File: config.mk
export PLATFORM = ihp-sg13g2
export DESIGN_NAME = mux_sequencer
export DESIGN_NICKNAME = d
export VERILOG_FILES = /design/src/rtl/mux_sequencer.sv
export SDC_FILE = /design/constraint.sdc
export NUM_CORES = 1
export LEC_CHECK = 0
export BUFFER_PORTS_ARGS = -buffer_cell sg13g2_buf_2
export CORE_AREA = 25 25 88 91
export DETAILED_ROUTE_END_ITERATION = 6
export DIE_AREA = 0 0 113 116
export PLACE_DENSITY = 0.65
export SYNTH_ARGS = -nofsm -noshare
export SYNTH_HDL_FRONTEND = slang
export SYNTH_SLANG_ARGS = --single-unit
File: constraint.sdc
create_clock -name clk -period 1.37 [get_ports clk]
set_clock_uncertainty 0.1 [all_clocks]
set_input_delay 0.137 -clock clk [delete_from_list [all_inputs] [get_ports clk]]
set_output_delay 0.137 -clock clk [all_outputs]
set_load 0.01 [all_outputs]
File: src/rtl/mux_sequencer.sv
// Column-group multiplexer sequencer: one-hot mux enables with break-before-make dead time,
// advanced by column_ready and resynchronised to group 0 by position_sync.
module mux_sequencer #(
  parameter int unsigned NB_MUX      = 8,
  parameter int unsigned DEAD_CYCLES = 4,
  parameter int unsigned IDX_W       = $clog2(NB_MUX)
) (
  input  logic              clk,
  input  logic              rst,
  input  logic              enable,
  input  logic              position_sync,
  input  logic              column_ready,
  output logic [NB_MUX-1:0] mux_out,
  output logic [IDX_W-1:0]  mux_index,
  output logic              slice_done,
  output logic              overrun
);

  localparam int unsigned CNT_W = $clog2(DEAD_CYCLES + 1);

  localparam logic [1:0] ST_IDLE      = 2'd0;
  localparam logic [1:0] ST_WAIT_SYNC = 2'd1;
  localparam logic [1:0] ST_DEAD      = 2'd2;
  localparam logic [1:0] ST_ON        = 2'd3;

  localparam logic [CNT_W-1:0] CNT_LOAD  = CNT_W'(DEAD_CYCLES - 1);
  localparam logic [IDX_W-1:0] IDX_LAST  = IDX_W'(NB_MUX - 1);

  logic [1:0]        state_q,   state_d;
  logic [IDX_W-1:0]  index_q,   index_d;
  logic [CNT_W-1:0]  cnt_q,     cnt_d;
  logic [NB_MUX-1:0] mux_q,     mux_d;
  logic              slice_q,   slice_d;
  logic              overrun_q, overrun_d;

  // State register and registered outputs
  always_ff @(posedge clk or posedge rst) begin
    if (rst) begin
      state_q   <= ST_IDLE;
      index_q   <= '0;
      cnt_q     <= '0;
      mux_q     <= '0;
      slice_q   <= 1'b0;
      overrun_q <= 1'b0;
    end else begin
      state_q   <= state_d;
      index_q   <= index_d;
      cnt_q     <= cnt_d;
      mux_q     <= mux_d;
      slice_q   <= slice_d;
      overrun_q <= overrun_d;
    end
  end

  // Next-state logic; enable low overrides everything, position_sync beats column_ready
  always_comb begin
    state_d   = state_q;
    index_d   = index_q;
    cnt_d     = cnt_q;
    slice_d   = 1'b0;
    overrun_d = overrun_q;

    if (!enable) begin
      state_d   = ST_IDLE;
      index_d   = '0;
      cnt_d     = '0;
      overrun_d = 1'b0;
    end else begin
      case (state_q)
        ST_IDLE: begin
          state_d = ST_WAIT_SYNC;
          index_d = '0;
        end
        ST_WAIT_SYNC: begin
          if (position_sync) begin
            state_d = ST_DEAD;
            index_d = '0;
            cnt_d   = CNT_LOAD;
          end
        end
        ST_DEAD: begin
          if (column_ready) overrun_d = 1'b1;
          if (position_sync) begin
            index_d = '0;
            cnt_d   = CNT_LOAD;
          end else if (cnt_q == '0) begin
            state_d = ST_ON;
          end else begin
            cnt_d = cnt_q - CNT_W'(1);
          end
        end
        ST_ON: begin
          if (position_sync) begin
            state_d = ST_DEAD;
            index_d = '0;
            cnt_d   = CNT_LOAD;
          end else if (column_ready) begin
            state_d = ST_DEAD;
            cnt_d   = CNT_LOAD;
            if (index_q == IDX_LAST) begin
              index_d = '0;
              slice_d = 1'b1;
            end else begin
              index_d = index_q + IDX_W'(1);
            end
          end
        end
        default: begin
          state_d = ST_IDLE;
          index_d = '0;
          cnt_d   = '0;
        end
      endcase
    end

    // Registered decode keeps mux_out a pure flop output
    mux_d = (state_d == ST_ON) ? (NB_MUX'(1) << index_d) : '0;
  end

  assign mux_out    = mux_q;
  assign mux_index  = index_q;
  assign slice_done = slice_q;
  assign overrun    = overrun_q;

endmodule

File: ihp-sg13g2_excerpts/config.mk
# From ihp-sg13g2/config.mk (excerpt)
# The design's config.mk overrides what is set with ?=.
export DONT_USE_CELLS += \
sg13g2_lgcp_1 \
sg13g2_sighold \
sg13g2_slgcp_1 \
sg13g2_dfrbp_2
export MIN_ROUTING_LAYER    ?= Metal2
export MAX_ROUTING_LAYER    ?= Metal5
File: ihp-sg13g2_excerpts/tech.lef
# From ihp-sg13g2/lef/sg13g2_tech.lef (excerpt)
LAYER Metal1
  TYPE ROUTING ;
  DIRECTION HORIZONTAL ;
  PITCH 0.42 ;
  WIDTH 0.16 ;
END Metal1
LAYER Metal2
  TYPE ROUTING ;
  DIRECTION VERTICAL ;
  PITCH 0.48 ;
  WIDTH 0.20 ;
END Metal2
LAYER Metal3
  TYPE ROUTING ;
  DIRECTION HORIZONTAL ;
  PITCH 0.42 ;
  WIDTH 0.20 ;
END Metal3
LAYER Metal4
  TYPE ROUTING ;
  DIRECTION VERTICAL ;
  PITCH 0.48 ;
  WIDTH 0.20 ;
END Metal4
LAYER Metal5
  TYPE ROUTING ;
  DIRECTION HORIZONTAL ;
  PITCH 0.42 ;
  WIDTH 0.20 ;
END Metal5
# From ihp-sg13g2/lef/sg13g2_stdcell.lef (excerpt)
SITE CoreSite
  CLASS CORE ;
  SIZE 0.48 BY 3.78 ;
END CoreSite
File: ihp-sg13g2_excerpts/setRC.tcl
# From ihp-sg13g2/setRC.tcl (excerpt)
# Resistance in kohm and capacitance in pF, per um of wire. Final timing uses extracted values instead.
set_layer_rc -layer Metal2 -resistance 2.53519E-03 -capacitance 1.69121E-04
set_layer_rc -layer Metal3 -resistance 1.54329E-03 -capacitance 1.82832E-04
set_layer_rc -layer Metal4 -resistance 6.31424E-04 -capacitance 1.66454E-04
set_layer_rc -layer Metal5 -resistance 6.84051E-04 -capacitance 8.57431E-05
set_wire_rc -signal -resistance 2.07259E-03 -capacitance 1.73072E-04
set_wire_rc -clock -resistance 2.48603E-03 -capacitance 1.44812E-04
File: ihp-sg13g2_excerpts/cells.lib
/* Excerpt of the cell library that the flow read, with its values unchanged. It holds, for a
   selection of cell families, the type with the most instances after synthesis (run 1). It also
   covers part of the worst setup path after synthesis (run 1). Some of that path's arcs have their
   delay table, in full. Further tables are examples, with their first few index points only.
   Everything else is left out. */
/* ihp-sg13g2/lib/sg13g2_stdcell_typ_1p20V_25C.lib */
library (sg13g2_stdcell_typ_1p20V_25C) {
  delay_model : table_lookup;
  capacitive_load_unit (1,pf);
  leakage_power_unit : "1pW";
  time_unit : "1ns";
  voltage_unit : "1V";
  nom_temperature : 25;
  nom_voltage : 1.2;
  operating_conditions (sg13g2_stdcell_typ_1p20V_25C) {
    process : 1;
    temperature : 25;
    voltage : 1.2;
  }
  power_lut_template (POWER_7x7ds1) {
    variable_1 : input_transition_time;
    variable_2 : total_output_net_capacitance;
  }
  lu_table_template (TIMING_DELAY_7x7ds1) {
    variable_1 : input_net_transition;
    variable_2 : total_output_net_capacitance;
  }
  power_lut_template (passive_POWER_7x1ds1) {
    variable_1 : input_transition_time;
  }
  cell (sg13g2_a21oi_1) {
    area : 9.072;
    cell_leakage_power : 114.477;
    pin (Y) {
      direction : "output";
      function : "!((A1*A2)+B1)";
      max_capacitance : 0.3;
    }
    pin (A1) {
      direction : "input";
      capacitance : 0.00301392;
    }
    pin (A2) {
      direction : "input";
      capacitance : 0.00304949;
    }
    pin (B1) {
      direction : "input";
      capacitance : 0.00287829;
    }
  }
  cell (sg13g2_buf_4) {
    area : 14.5152;
    pin (X) {
      direction : "output";
      function : "A";
      max_capacitance : 1.2;
      timing () {
        related_pin : "A";
        timing_sense : positive_unate;
        timing_type : combinational;
        cell_fall (TIMING_DELAY_7x7ds1) {
          index_1 ("0.0186, 0.0966, 0.174, 0.3294, 0.6408, 1.263, 2.5074");
          index_2 ("0.001, 0.0936, 0.156, 0.2592, 0.432, 0.72, 1.2");
          values ( \
            "0.0624446, 0.126646, 0.162059, 0.219971, 0.3164, 0.47678, 0.744084", \
            "0.0998451, 0.165055, 0.200625, 0.258456, 0.354944, 0.515315, 0.782426", \
            "0.124525, 0.191821, 0.227359, 0.285247, 0.381483, 0.541902, 0.809068", \
            "0.159644, 0.231784, 0.267445, 0.325087, 0.421314, 0.581694, 0.848629", \
            "0.206049, 0.287523, 0.324136, 0.381138, 0.476863, 0.636349, 0.903047", \
            "0.260422, 0.356317, 0.393672, 0.451581, 0.546171, 0.704788, 0.970741", \
            "0.316414, 0.433542, 0.476436, 0.536923, 0.632485, 0.792146, 1.05667" \
          );
        }
      }
    }
    pin (A) {
      direction : "input";
      capacitance : 0.00370215;
    }
  }
  cell (sg13g2_dfrbpq_1) {
    area : 48.9888;
    cell_leakage_power : 510.516;
    pin (Q) {
      direction : "output";
      function : "IQ";
      max_capacitance : 0.3;
      timing () {
        related_pin : "CLK";
        timing_sense : non_unate;
        timing_type : rising_edge;
        cell_rise (TIMING_DELAY_7x7ds1) {
          index_1 ("0.0186, 0.0966, 0.174, 0.3294, 0.6408, 1.263, 2.5074");
          index_2 ("0.001, 0.0234, 0.039, 0.0648, 0.108, 0.18, 0.3");
          values ( \
            "0.156312, 0.221556, 0.264872, 0.336742, 0.456284, 0.655461, 0.98727", \
            "0.193883, 0.259702, 0.303134, 0.374646, 0.494267, 0.693571, 1.02603", \
            "0.219552, 0.28525, 0.328671, 0.400172, 0.519756, 0.718981, 1.05283", \
            "0.258003, 0.323679, 0.367198, 0.438686, 0.558207, 0.75734, 1.0894", \
            "0.313349, 0.378983, 0.422406, 0.494019, 0.613563, 0.812697, 1.14462", \
            "0.389671, 0.455303, 0.498808, 0.570266, 0.689911, 0.889149, 1.22102", \
            "0.492522, 0.55849, 0.601935, 0.673454, 0.793027, 0.992345, 1.32417" \
          );
        }
      }
    }
    pin (CLK) {
      direction : "input";
      capacitance : 0.00276968;
      internal_power () {
        rise_power (passive_POWER_7x1ds1) {
          index_1 ("0.0186, 0.0966");
          values ( \
            "0.0110468, 0.0106605" \
          );
        }
      }
    }
    pin (D) {
      direction : "input";
      capacitance : 0.00141962;
    }
    pin (RESET_B) {
      direction : "input";
      capacitance : 0.00508666;
    }
    ff (IQ,IQN) {
      clear : "RESET_B'";
      clocked_on : "CLK";
      next_state : "D";
    }
  }
  cell (sg13g2_inv_1) {
    area : 5.4432;
    cell_leakage_power : 63.0032;
    pin (Y) {
      direction : "output";
      function : "!(A)";
      max_capacitance : 0.3;
    }
    pin (A) {
      direction : "input";
      capacitance : 0.00286745;
    }
  }
  cell (sg13g2_nand2_1) {
    area : 7.2576;
    cell_leakage_power : 81.2456;
    pin (Y) {
      direction : "output";
      function : "!(A*B)";
      max_capacitance : 0.3;
    }
    pin (A) {
      direction : "input";
      capacitance : 0.00288593;
    }
    pin (B) {
      direction : "input";
      capacitance : 0.00297812;
    }
  }
  cell (sg13g2_nand2b_2) {
    area : 14.5152;
    pin (Y) {
      direction : "output";
      function : "!(!A_N*B)";
      max_capacitance : 0.6;
      timing () {
        related_pin : "B";
        timing_sense : negative_unate;
        timing_type : combinational;
        cell_fall (TIMING_DELAY_7x7ds1) {
          index_1 ("0.0186, 0.0966, 0.174, 0.3294, 0.6408, 1.263, 2.5074");
          index_2 ("0.001, 0.0468, 0.078, 0.1296, 0.216, 0.36, 0.6");
          values ( \
            "0.0274965, 0.129096, 0.195818, 0.305778, 0.489816, 0.795967, 1.30659", \
            "0.0485484, 0.170376, 0.237851, 0.348011, 0.532262, 0.838785, 1.34963", \
            "0.0602434, 0.206255, 0.277839, 0.389677, 0.573805, 0.880281, 1.39175", \
            "0.0761152, 0.262702, 0.346226, 0.467526, 0.655995, 0.963397, 1.47363", \
            "0.099079, 0.347005, 0.453088, 0.598841, 0.810331, 1.13004, 1.64208", \
            "0.131598, 0.468002, 0.607383, 0.796731, 1.05601, 1.42521, 1.97253", \
            "0.178514, 0.631787, 0.824381, 1.07649, 1.41881, 1.88333, 2.53376" \
          );
        }
      }
    }
    pin (A_N) {
      direction : "input";
      capacitance : 0.00219968;
    }
    pin (B) {
      direction : "input";
      capacitance : 0.00561566;
    }
  }
  cell (sg13g2_nor4_1) {
    area : 10.8864;
    cell_leakage_power : 99.7618;
    pin (Y) {
      direction : "output";
      function : "!(A+B+C+D)";
      max_capacitance : 0.3;
      internal_power () {
        related_pin : "D";
        rise_power (POWER_7x7ds1) {
          index_1 ("0.0186, 0.0966");
          index_2 ("0.001, 0.0234, 0.039");
          values ( \
            "0.00387126, 0.00420094, 0.00418836", \
            "0.00368971, 0.00395253, 0.00398547" \
          );
        }
      }
    }
    pin (A) {
      direction : "input";
      capacitance : 0.00298675;
    }
    pin (B) {
      direction : "input";
      capacitance : 0.003003;
    }
    pin (C) {
      direction : "input";
      capacitance : 0.00297233;
    }
    pin (D) {
      direction : "input";
      capacitance : 0.00283259;
    }
  }
}
-- Cells and area after synthesis (run 1), for the excerpt's cell types
- cells by type (library cell ; count ; area (µm²)):
    dfrbpq_1 ; 18 ; 881.8
    nor4_1 ; 12 ; 130.6
    inv_1 ; 11 ; 59.9
    nand2_1 ; 6 ; 43.5
    a21oi_1 ; 4 ; 36.3
    buf_4 ; 1 ; 14.5
    nand2b_2 ; 1 ; 14.5
    other types (17) ; 42 ; 453.5
    all cells ; 95 ; 1634.7

-- Cell delays on the worst setup path before layout (run 1)
No wires, ideal clock.
- path type: reg2reg
- clock arrival at the launching flip-flop: 0.0000 ns
- arc by arc (library cell ; pins ; edge in and out ; slew at the input (ns) ; load (pF) ; arc delay (ns)):
    dfrbpq_1 ; CLK -> Q ; rise -> rise ; 0.0000 ; 0.0087 ; 0.1698
    buf_8 ; A -> X ; rise -> rise ; 0.0467 ; 0.0307 ; 0.0812
    nand2b_2 ; B -> Y ; rise -> fall ; 0.0299 ; 0.0147 ; 0.0618
    nor4_2 ; C -> Y ; fall -> rise ; 0.0582 ; 0.0150 ; 0.1882
    o21ai_1 ; A1 -> Y ; rise -> fall ; 0.1881 ; 0.0036 ; 0.1054
    buf_4 ; A -> X ; fall -> fall ; 0.0604 ; 0.0228 ; 0.0977
    nor4_1 ; C -> Y ; fall -> rise ; 0.0335 ; 0.0014 ; 0.1071
- data arrival time: 0.8111 ns
- required time: 1.1299 ns
- slack: 0.3188 ns

==> out/results.tsv, run 1 <==
stage	metric	value	unit
synth	ys_seq_area_share	53.94	%
power_and_ir_drop	vdd_ir_drop_max	2.638	mV
route	drtAntennaViolNets	0	
setup_path	cp_cell_sequence	buf_1, inv_1, nor4_2, a221oi_1, nor4_1	
sta	final_hold_viol_count	0	
final_layout	drive_gt1_share	24.00	%
floorplanning	fp.dieArea	0.01311	sq mm
clock_tree	insertion_delay	0.19	ns
final_layout	final_cells	125	
final_layout	nFillCells	243	
route	routed_wl	3124	um
setup_path	path_class	reg -> reg	
synth	ys_types	24	
global_route	grt_usage	3.624	%
place	dpl_cell_area	0.001802	sq mm
route	routed-wl-metal4	90	um
global_route	overflow	0	
synth	ys_seq_elements	18	
sta	fmax	818.3	MHz
sta	worst_pin_slew	0.3409	ns
route	wl_metal3	1296	um
floorplanning	die_w	113	um
floorplanning	tapCellCount	0	
power_and_ir_drop	powerDensity	528.7	mW/mm^2
sta	rsz0062_at_grt	false	
global_route	grt_pass1_wl	5133	um
clock_tree	cts.path.max_buffers	2	
clock_tree	cts_tree	built	
synth	synth.avg_cell_area	17.21	sq um
place	place_inst	117	
sta	drv_fanout	0	
sta	fin_setup_tns	0	ns
sta	maxSlewHeadroom	86.40	%
setup_path	crit_path_top_delay_cell	dfrbpq_2	
place	gp_congestion	0.4787	
floorplanning	die_h	116	um
global_route	grt_pass1_vias	824	
setup_path	worstSetupStartpointType	flop	
run	maxCapViolCount	0	
sta	fin_crit_sh	89.20	%
final_layout	syn_to_final_growth	14.98	%
route	wl_per_cell	24.99	um
setup_path	cp-end-kind	flop	
sta	finalSetupViolCount	0	
final_layout	fin_nets	130	
clock_tree	cts_sinks	18	
final_layout	fin_util	46.88	%
setup_path	cpPeakStageDelay	0.24	ns
floorplanning	core_area	0.004010	sq mm
place	dp_hpwl	2434	um
place	port_buffers	17	
final_layout	final_area	0.001880	sq mm
route	first_pass_iters	4	
synth	ys_warn_count	1	
global_route	antenna_found_initial	0	
synth	synthCells	95	
setup_path	path_max_fanout	8	
synth	synth_fp_nets	100	
clock_tree	cts_buffers	5	
clock_tree	cts_htree_levels	2	
setup_path	crit_arrival	1.15	ns
final_layout	antenna_cells	0	
power_and_ir_drop	power.leakage	138.9	nW
sta	setup_ws	0.1479	ns
place	dp_slack	0.04464	ns
sta	maxSlewViolCount	0	
route	vias	795	
floorplanning	start_util	40.77	%
route	vias_per_cell	6.360	
setup_path	worstPathRequired	1.30	ns
route	route.detailed.drc	0	
global_route	grt_start_max_net_pins	9	
sta	period_minus_slack	1.222	ns
synth	synth.cell_area	0.001635	sq mm
floorplanning	io_pins	18	
clock_tree	clockRootBuffer	buf_2	
route	drt_iter0_drc	84	
floorplanning	row_count	17	
run_status	status	finished, final reports clean	
clock_tree	path_clk_slew	0.06	ns
route	wl_metal2	1738	um
worst_hold_path	hp-class	in -> reg	
-- cells by family after synthesis --
family	Yosys count	share of synthesized area (%)
flops	18	53.94
simple gates	50	31.30
buf+inv	14	6.549
compound gates	13	8.209
-- flip-flops by register name, indices dropped and copies added (netlist names) --
name,flops
cnt_q,3
overrun,1
mux_index,3
mux_out,8
slice_done,1
state_q,2
-- per-stage QoR --
step	power [mW]	hold WS, ns
final	0.9937	0.05227
after global placement	0.8085	0.1702
after detailed placement	0.8100	0.1767
after global routing	1.033	0.03634
after CTS	1.001	0.03424
after floorplan	0.7883	0.1216
-- synth_stat cells (all sizes together) --
cell | number | area (sq um)
or4 | 2 | 32.66
dfrbpq | 18 | 881.8
nor4 | 13 | 152.4
and2 | 2 | 18.14
a221oi | 1 | 14.52
nand2b | 5 | 50.80
buf | 3 | 47.17
o21ai | 4 | 36.29
a21o | 2 | 25.40
or2 | 1 | 9.072
nand4 | 2 | 21.77
a21oi | 4 | 36.29
nor2b | 5 | 45.36
a22oi | 2 | 21.70
inv | 11 | 59.88
nand2 | 6 | 43.55
and3 | 3 | 38.10
nor2 | 4 | 29.03
nand3 | 5 | 45.36
nand3b | 2 | 25.40
-- what timing repair did --
action                                  in CTS  in global routing
setup buffers                                0                  1
hold buffers                                 0                  0
endpoints found under the setup margin       0                  5
resized for setup                            0                  3
-- worst paths after layout --
path	cells after the start	slack, ns	to	startpoint
max	5	0.15	mux_out[5]$_DFF_PP0_	state_q[0]$_DFF_PP0_
min	3	0.05	overrun$_DFFE_PP0P_	enable
max reg2reg	5	0.15	mux_out[5]$_DFF_PP0_	state_q[0]$_DFF_PP0_
min reg2reg	2	0.19	cnt_q[2]$_DFFE_PP0P_	cnt_q[2]$_DFFE_PP0P_
max in group asynchronous	3	0.74	mux_out[7]$_DFF_PP0_	rst
min in group asynchronous	2	0.14	mux_index[1]$_DFF_PP0_	rst
-- layout by cell type, fill, tap and decap left out --
master	count
o21ai_1	4
nand2b_2	1
nor2b_1	5
or4_2	2
and2_1	2
and3_1	3
nand3b_1	2
buf_1	8
nor2_1	4
nand3_1	5
a21oi_1	4
a21o_1	2
nor4_2	2
a22oi_1	2
nor4_1	11
nand2b_1	4
or2_1	1
inv_1	13
buf_2	23
a221oi_1	1
dfrbpq_2	2
nand4_1	2
nand2_1	6
dfrbpq_1	16
-- metal layers --
layer / vias to the layer above / GRT usage [%] / share of wire, %
Metal1: 412 / - / -
Metal2: 363 / 9.880 / 56
Metal3: 20 / 5.095 / 41
Metal4: 0 / 0 / 2.9
Metal5: - / 0 / 0
-- layout make-up --
class                   instances  area (sq um)  area share, %
flip-flops and latches         18         885.4          47.10
multi-input cells              63         656.8          34.94
repair buffers                 26         221.4          11.78
inverters                      11         59.88          3.185
clock buffers                   5         45.36          2.413
clock inverters                 2         10.89         0.5792
-- power breakdown --
group / switching, mW / internal (mW)
Clock: 0.116 / 0.0769
Sequential: 0.0105 / 0.725
Combinational: 0.0388 / 0.0266
-- critical path: cells and delay by family, from the launching register on --
kind            cells  cell delay, ns
simple gates        2            0.38
buf+inv             2            0.22
flops               1            0.24
compound gates      1            0.13
Note: power is estimated with default switching activity, not from simulation.
==> run 2: changes to the inputs <==
--- a/config.mk
+++ b/config.mk
@@ -5,11 +5,12 @@
 export SDC_FILE = /design/constraint.sdc
 export NUM_CORES = 1
 export LEC_CHECK = 0
-export BUFFER_PORTS_ARGS = -buffer_cell sg13g2_buf_2
 export CORE_AREA = 25 25 88 91
+export CTS_CLUSTER_DIAMETER = 150
 export DETAILED_ROUTE_END_ITERATION = 6
 export DIE_AREA = 0 0 113 116
-export PLACE_DENSITY = 0.65
+export DONT_BUFFER_PORTS = 1
+export PLACE_DENSITY = 0.59
 export SYNTH_ARGS = -nofsm -noshare
 export SYNTH_HDL_FRONTEND = slang
 export SYNTH_SLANG_ARGS = --single-unit
==> out/results.tsv, run 2 (synthesized netlist as in run 1, its figures left out) <==
stage	metric	value	unit	change
sta	period_minus_slack	1.257	ns	was 1.222 ns
global_route	grt_start_max_net_pins	9		unchanged
final_layout	regArea	885.4	sq um	unchanged
setup_path	worstSetupStartpointType	flop		unchanged
final_layout	fin_util	43.94	%	was 46.88%
clock_tree	cts_sinks	18		unchanged
sta	rsz0062_at_grt	false		unchanged
route	drt_iter0_drc	89		was 84
final_layout	syn_to_final_growth	7.769	%	was 14.98%
sta	finalSetupViolCount	0		unchanged
route	drtAntennaViolNets	0		unchanged
sta	maxSlewHeadroom	92.14	%	was 86.40%
place	port_buffers	0		was 17
setup_path	crit_path_top_delay_cell	dfrbpq_1		was dfrbpq_2
final_layout	drive_gt1_share	11.71	%	was 24.00%
run_status	status	finished, final reports clean		unchanged
power_and_ir_drop	powerDensity	560.4	mW/mm^2	was 528.7 mW/mm^2
power_and_ir_drop	vdd_ir_drop_max	2.583	mV	was 2.638 mV
final_layout	nFillCells	247		was 243
sta	drv_fanout	0		unchanged
route	route.detailed.drc	0		unchanged
sta	fmax	795.6	MHz	was 818.3 MHz
power_and_ir_drop	power.leakage	144.5	nW	was 138.9 nW
clock_tree	cts.path.max_buffers	2		unchanged
setup_path	crit_start	state_q[1]$_DFF_PP0_		was state_q[0]$_DFF_PP0_
clock_tree	insertion_delay	0.19	ns	about the same
worst_hold_path	hp-class	in -> reg		unchanged
floorplanning	core_area	0.004010	sq mm	unchanged
setup_path	crit_arrival	1.21	ns	was 1.15 ns
global_route	grt_pass1_wl	4874	um	was 5133 um
floorplanning	io_pins	18		unchanged
final_layout	antenna_cells	0		unchanged
setup_path	worstPathRequired	1.32	ns	was 1.30 ns
global_route	grt_pass1_vias	761		was 824
setup_path	crit_buf_inv	2		unchanged
worst_hold_path	holdCritStartpoint	position_sync		was enable
sta	fin_crit_sh	91.75	%	was 89.20%
final_layout	final_cell_mix	dfrbpq_1 (16), inv_1 (13), nor4_1 (12)		was buf_2 (23), dfrbpq_1 (16), inv_1 (13)
floorplanning	die_h	116	um	unchanged
place	dp_hpwl	2260	um	was 2434 um
global_route	grt_usage	3.429	%	was 3.624%
setup_path	path_class	reg -> reg		unchanged
final_layout	multiInputGateArea	645.9	sq um	was 656.8 sq um
clock_tree	cts_htree_levels	2		unchanged
sta	final_hold_viol_count	0		unchanged
clock_tree	cts_buffers	5		unchanged
place	gp_congestion	0.4835		was 0.4787
sta	fin_setup_tns	0	ns	unchanged
run	maxCapViolCount	0		unchanged
global_route	antenna_found_initial	0		unchanged
floorplanning	fp.dieArea	0.01311	sq mm	unchanged
route	wl_metal3	1386	um	was 1296 um
sta	maxSlewViolCount	0		unchanged
route	vias_per_cell	6.766		was 6.360
clock_tree	path_clk_slew	0.07	ns	was 0.06 ns
final_layout	fin_nets	116		was 130
route	routed_wl	2951	um	was 3124 um
floorplanning	row_count	17		unchanged
clock_tree	clockRootBuffer	buf_2		unchanged
global_route	overflow	0		unchanged
floorplanning	start_util	40.77	%	unchanged
setup_path	cpPeakStageDelay	0.21	ns	was 0.24 ns
clock_tree	cts_tree	built		unchanged
setup_path	path_max_fanout	8		unchanged
final_layout	final_common_cell	dfrbpq_1		was buf_2
floorplanning	die_w	113	um	unchanged
setup_path	rr_startpoint	state_q[1]$_DFF_PP0_		was state_q[0]$_DFF_PP0_
route	vias	751		was 795
route	routed-wl-metal4	61	um	was 90 um
route	wl_per_cell	26.59	um	was 24.99 um
final_layout	largest_reg_flops	8		unchanged
route	first_pass_iters	4		unchanged
setup_path	cp-end-kind	flop		unchanged
route	wl_metal2	1503	um	was 1738 um
setup_path	crit_family	simple AND/OR/NAND/NOR gates		unchanged
setup_path	cp_cell_sequence	buf_1, nand4_1, nand4_1, nand3b_1, buf_1, nor4_1		was buf_1, inv_1, nor4_2, a221oi_1, nor4_1
sta	worst_pin_slew	0.1972	ns	was 0.3409 ns
floorplanning	tapCellCount	0		unchanged
-- run 2: cell count changes in the layout (fill, tap and decap cells not counted) --
cell,delta
dlygate4sd3_1,+2
buf_4,+1
nor4_2,-1
nor4_1,+1
buf_2,-17
-- run 2: metrics by stage --
stage | cells | total power, mW | cell area [sq um] | setup WS [ns] | hold WS, ns
finish | 111 | 0.9873 | 1762 | 0.1131 | 0.03383
global placement | 99 | 0.7984 | 1638 | 0.1488 | 0.1327
detailed placement | 99 | 0.7985 | 1638 | 0.1409 | 0.1335
global route | 111 | 1.025 | 1762 | 0.0009327 | 0.02229
CTS | 108 | 0.9915 | 1727 | 0.09142 | 0.02952
floorplan | 95 | 0.7883 | 1635 | 0.3188 | 0.1216
-- run 2: power breakdown --
group          switching (mW)  internal, mW
clock                   0.118        0.0771
combinational          0.0356        0.0249
sequential            0.00854         0.723
total                   0.162         0.825
-- run 2: metal layers --
| metal | global-route usage [%] | share of wire [%] |
|---|---|---|
| Metal2 | 8.544 | 51 |
| Metal3 | 5.459 | 47 |
| Metal4 | 0 | 2.1 |
| Metal5 | 0 | 0 |
-- run 2: cell type report --
type                    count  share of cell area (%)
flip-flops and latches     18                   50.26
inverters                  11                   3.399
multi-input cells          63                   36.66
clock inverters             2                  0.6179
repair buffers             12                   6.488
clock buffers               5                   2.575
-- run 2: repair_timing --
item / in CTS / in global routing
hold buffers: 2 / 0
endpoints found under the hold margin: 8 / 0
setup buffers: 0 / 3
resized for setup: 0 / 2
endpoints found under the setup margin: 0 / 6
-- run 2: final timing paths --
path,to,slack (ns),cells past startpoint
worst max-delay path,mux_out[2]$_DFF_PP0_,0.11,6
worst max register to register,mux_out[2]$_DFF_PP0_,0.11,6
max in group asynchronous,mux_out[7]$_DFF_PP0_,0.81,2
min in group asynchronous,slice_done$_DFF_PP0_,0.09,1
worst min register to register,cnt_q[2]$_DFFE_PP0P_,0.19,2
worst min-delay path,slice_done$_DFF_PP0_,0.03,2
==> run 3: changes to the inputs <==
--- a/config.mk
+++ b/config.mk
@@ -5,12 +5,13 @@
 export SDC_FILE = /design/constraint.sdc
 export NUM_CORES = 1
 export LEC_CHECK = 0
+export ABC_AREA = 1
 export CORE_AREA = 25 25 88 91
 export CTS_CLUSTER_DIAMETER = 150
 export DETAILED_ROUTE_END_ITERATION = 6
 export DIE_AREA = 0 0 113 116
 export DONT_BUFFER_PORTS = 1
-export PLACE_DENSITY = 0.59
+export PLACE_DENSITY = 0.58
 export SYNTH_ARGS = -nofsm -noshare
 export SYNTH_HDL_FRONTEND = slang
 export SYNTH_SLANG_ARGS = --single-unit
==> out/results.tsv, run 3 <==
stage	metric	value	unit	change
run_status	status	finished, final reports clean		unchanged
place	place_inst	105		was 99
synth	ys_seq_area_share	55.16	%	was 53.94%
place	dp_hpwl	2049	um	was 2260 um
synth	synth-main-ff-cell	dfrbpq_1		unchanged
sta	fin_crit_sh	85.74	%	was 91.75%
setup_path	r2r_slack	0.32	ns	was 0.11 ns
global_route	grt_pass1_vias	655		was 761
place	port_buffers	0		unchanged
sta	fmax	851.4	MHz	was 795.6 MHz
sta	finalSetupViolCount	0		unchanged
route	first_pass_iters	4		unchanged
synth	ys_seq_elements	18		unchanged
synth	synthCells	103		was 95
power_and_ir_drop	finalPower	0.9823	mW	was 0.9873 mW
route	vias	646		was 751
final_layout	drive_gt1_share	21.05	%	was 11.71%
clock_tree	cts_sinks	18		unchanged
route	vias_per_cell	5.667		was 6.766
floorplanning	fp.dieArea	0.01311	sq mm	unchanged
clock_tree	cts_buffers	5		unchanged
synth	synthTopCellsByArea	dfrbpq_1 (55%), nand2_1 (9.5%), nor2_1 (6.4%)		was dfrbpq_1 (54%), nor4_1 (8.0%), inv_1 (3.7%)
setup_path	reg2reg_to	mux_out[7]$_DFF_PP0_		was mux_out[2]$_DFF_PP0_
floorplanning	io_pins	18		unchanged
worst_hold_path	hp-class	in -> reg		unchanged
setup_path	reg2reg_depth	8		was 6
setup_path	worstSetupStartpointType	input port		was flop
global_route	busiest_layer	Metal2		unchanged
sta	fin_setup_tns	0	ns	unchanged
floorplanning	start_util	39.86	%	was 40.77%
setup_path	rr_startpoint	state_q[0]$_DFF_PP0_		was state_q[1]$_DFF_PP0_
route	wl_per_cell	22.82	um	was 26.59 um
sta	rsz0062_at_grt	false		unchanged
power_and_ir_drop	vdd_ir_drop_max	2.583	mV	about the same
power_and_ir_drop	power.leakage	147.1	nW	was 144.5 nW
synth	synth_fp_nets	108		was 100
setup_path	cp_cell_sequence	dlygate4sd3_1, inv_2, nor2_1, inv_1, a21oi_1, nand2_2, inv_2, nand2_1, nor2_1		was buf_1, nand4_1, nand4_1, nand3b_1, buf_1, nor4_1
sta	maxSlewHeadroom	91.78	%	was 92.14%
synth	ys_types	19		was 24
route	drtAntennaViolNets	0		unchanged
power_and_ir_drop	powerDensity	577.2	mW/mm^2	was 560.4 mW/mm^2
route	drt_iter0_drc	33		was 89
setup_path	path_max_fanout	6		was 8
clock_tree	cts_hold_buffers	2		unchanged
clock_tree	clockRootBuffer	buf_2		unchanged
sta	maxSlewViolCount	0		unchanged
global_route	overflow	0		unchanged
global_route	grt_pass1_wl	4219	um	was 4874 um
final_layout	final_common_cell	nand2_1		was dfrbpq_1
final_layout	final_cells	114		was 111
route	routed_wl	2602	um	was 2951 um
sta	drv_fanout	0		unchanged
route	route.detailed.drc	0		unchanged
place	gp_congestion	0.4879		was 0.4835
global_route	use_metal3	4.507	%	was 5.459%
setup_path	path_class	in -> reg		was reg -> reg
final_layout	final_cell_mix	nand2_1 (21), dfrbpq_1 (18), nor2_1 (14)		was dfrbpq_1 (16), inv_1 (13), nor4_1 (12)
final_layout	largest_reg_flops	8		unchanged
clock_tree	cts_tree	built		unchanged
final_layout	antenna_cells	0		unchanged
floorplanning	die_h	116	um	unchanged
synth	synth.cell_area	0.001598	sq mm	was 0.001635 sq mm
synth	synth_area_leader_cell	dfrbpq_1		unchanged
clock_tree	cts.path.max_buffers	2		unchanged
synth	ys_top_cells_by_count	nand2_1 (21), dfrbpq_1 (18), nor2_1 (14), inv_1 (11), nand3_1 (9)		was dfrbpq_1 (18), nor4_1 (12), inv_1 (11), nand2_1 (6)
global_route	use_metal2	8.298	%	was 8.544%
clock_tree	cts_setup_buffers	0		unchanged
global_route	grt_start_max_net_pins	9		unchanged
synth	synth_top_area_share	55.16	%	was 53.94%
clock_tree	cts_htree_levels	2		unchanged
setup_path	crit_start	enable		was state_q[1]$_DFF_PP0_
clock_tree	insertion_delay	0.19	ns	about the same
global_route	grt_usage	3.108	%	was 3.429%
synth	post-synth-top-count-cell	nand2_1		was dfrbpq_1
setup_path	cp-end-kind	flop		unchanged
floorplanning	core_area	0.004010	sq mm	unchanged
setup_path	crit_arrival	1.14	ns	was 1.21 ns
floorplanning	row_count	17		unchanged
final_layout	fin_nets	119		was 116
global_route	grt_use_metal4	0	%	unchanged
clock_tree	cts_resized	0		unchanged
floorplanning	die_w	113	um	unchanged
setup_path	worstPathRequired	1.33	ns	was 1.32 ns
synth	ys_warn_count	1		unchanged
setup_path	cpPeakStageDelay	0.43	ns	was 0.21 ns
sta	final_hold_viol_count	0		unchanged
setup_path	cp-endpoint	mux_out[7]$_DFF_PP0_		was mux_out[2]$_DFF_PP0_
clock_tree	path_clk_slew	0.06	ns	was 0.07 ns
floorplanning	tapCellCount	0		unchanged
run	maxCapViolCount	0		unchanged
sta	worst_pin_slew	0.2061	ns	was 0.1972 ns
setup_path	crit_path_top_delay_cell	dlygate4sd3_1		was dfrbpq_1
sta	period_minus_slack	1.175	ns	was 1.257 ns
final_layout	syn_to_final_growth	6.470	%	was 7.769%
global_route	antenna_found_initial	0		unchanged
synth	synth.avg_cell_area	15.52	sq um	was 17.21 sq um
[run 3: stage by stage]
| stage | setup slack, ns | hold slack, ns | instance area [sq um] | util [%] |
|---|---|---|---|---|
| 2_1_floorplan | 0.4544 | 0.1218 | 1598 | - |
| 3_3_place_gp | 0.3057 | 0.1393 | 1613 | 40.23 |
| 3_5_place_dp | 0.3116 | 0.1430 | 1613 | 40.23 |
| 4_1_cts | 0.2033 | 0.005170 | 1702 | 42.44 |
| 5_1_grt | 0.1087 | 0.006803 | 1702 | 42.44 |
| 6_report | 0.1954 | 0.01294 | 1702 | 42.44 |
[run 3: final cells by class]
type | count | area, sq um
clock buffers | 5 | 45.36
clock inverters | 2 | 10.89
fillers | 262 | 2308
inverters | 15 | 88.91
multi-input cells | 70 | 627.8
flip-flops and latches | 18 | 881.8
repair buffers | 4 | 47.17
[run 3: logic make-up after synthesis]
| group | Yosys count | synth area share, % |
|---|---|---|
| DFF | 18 | 55.16 |
| AOI/OAI and AO/OA | 3 | 2.043 |
| buffers and inverters | 15 | 5.562 |
| xor gates and xnor gates | 1 | 0.9081 |
| and+or+nand+nor | 66 | 36.32 |
[run 3: worst min path at each step]
| stage | from | end | slack (ns) | cells after the start |
|---|---|---|---|---|
| finish | enable | cnt_q[2]$_DFFE_PP0P_ | 0.01 | 4 |
| global route | enable | cnt_q[2]$_DFFE_PP0P_ | 0.007 | 4 |
| CTS | position_sync | slice_done$_DFF_PP0_ | 0.005 | 3 |
| detailed placement | enable | state_q[0]$_DFF_PP0_ | 0.14 | 2 |
| global placement | enable | state_q[0]$_DFF_PP0_ | 0.14 | 2 |
| floorplan | enable | overrun$_DFFE_PP0P_ | 0.12 | 2 |
[run 3: power by group]
part / total [mW] / switching (mW) / internal [mW]
registers: 0.734 / 0.0105 / 0.724
clock network: 0.194 / 0.117 / 0.0769
logic: 0.0542 / 0.0319 / 0.0223
total: 0.982 / 0.159 / 0.823
[run 3: layer usage]
metal	up-vias	wire length, um
Metal5	-	0
Metal2	283	1478
Metal1	355	-
Metal3	8	1071
Metal4	0	53
[run 3: critical path, delay by kind of cell]
kind,cells,cell delay (ns)
buffers and inverters,4,0.62
AOI/OAI and AO/OA,1,0.09
and+or+nand+nor,4,0.29
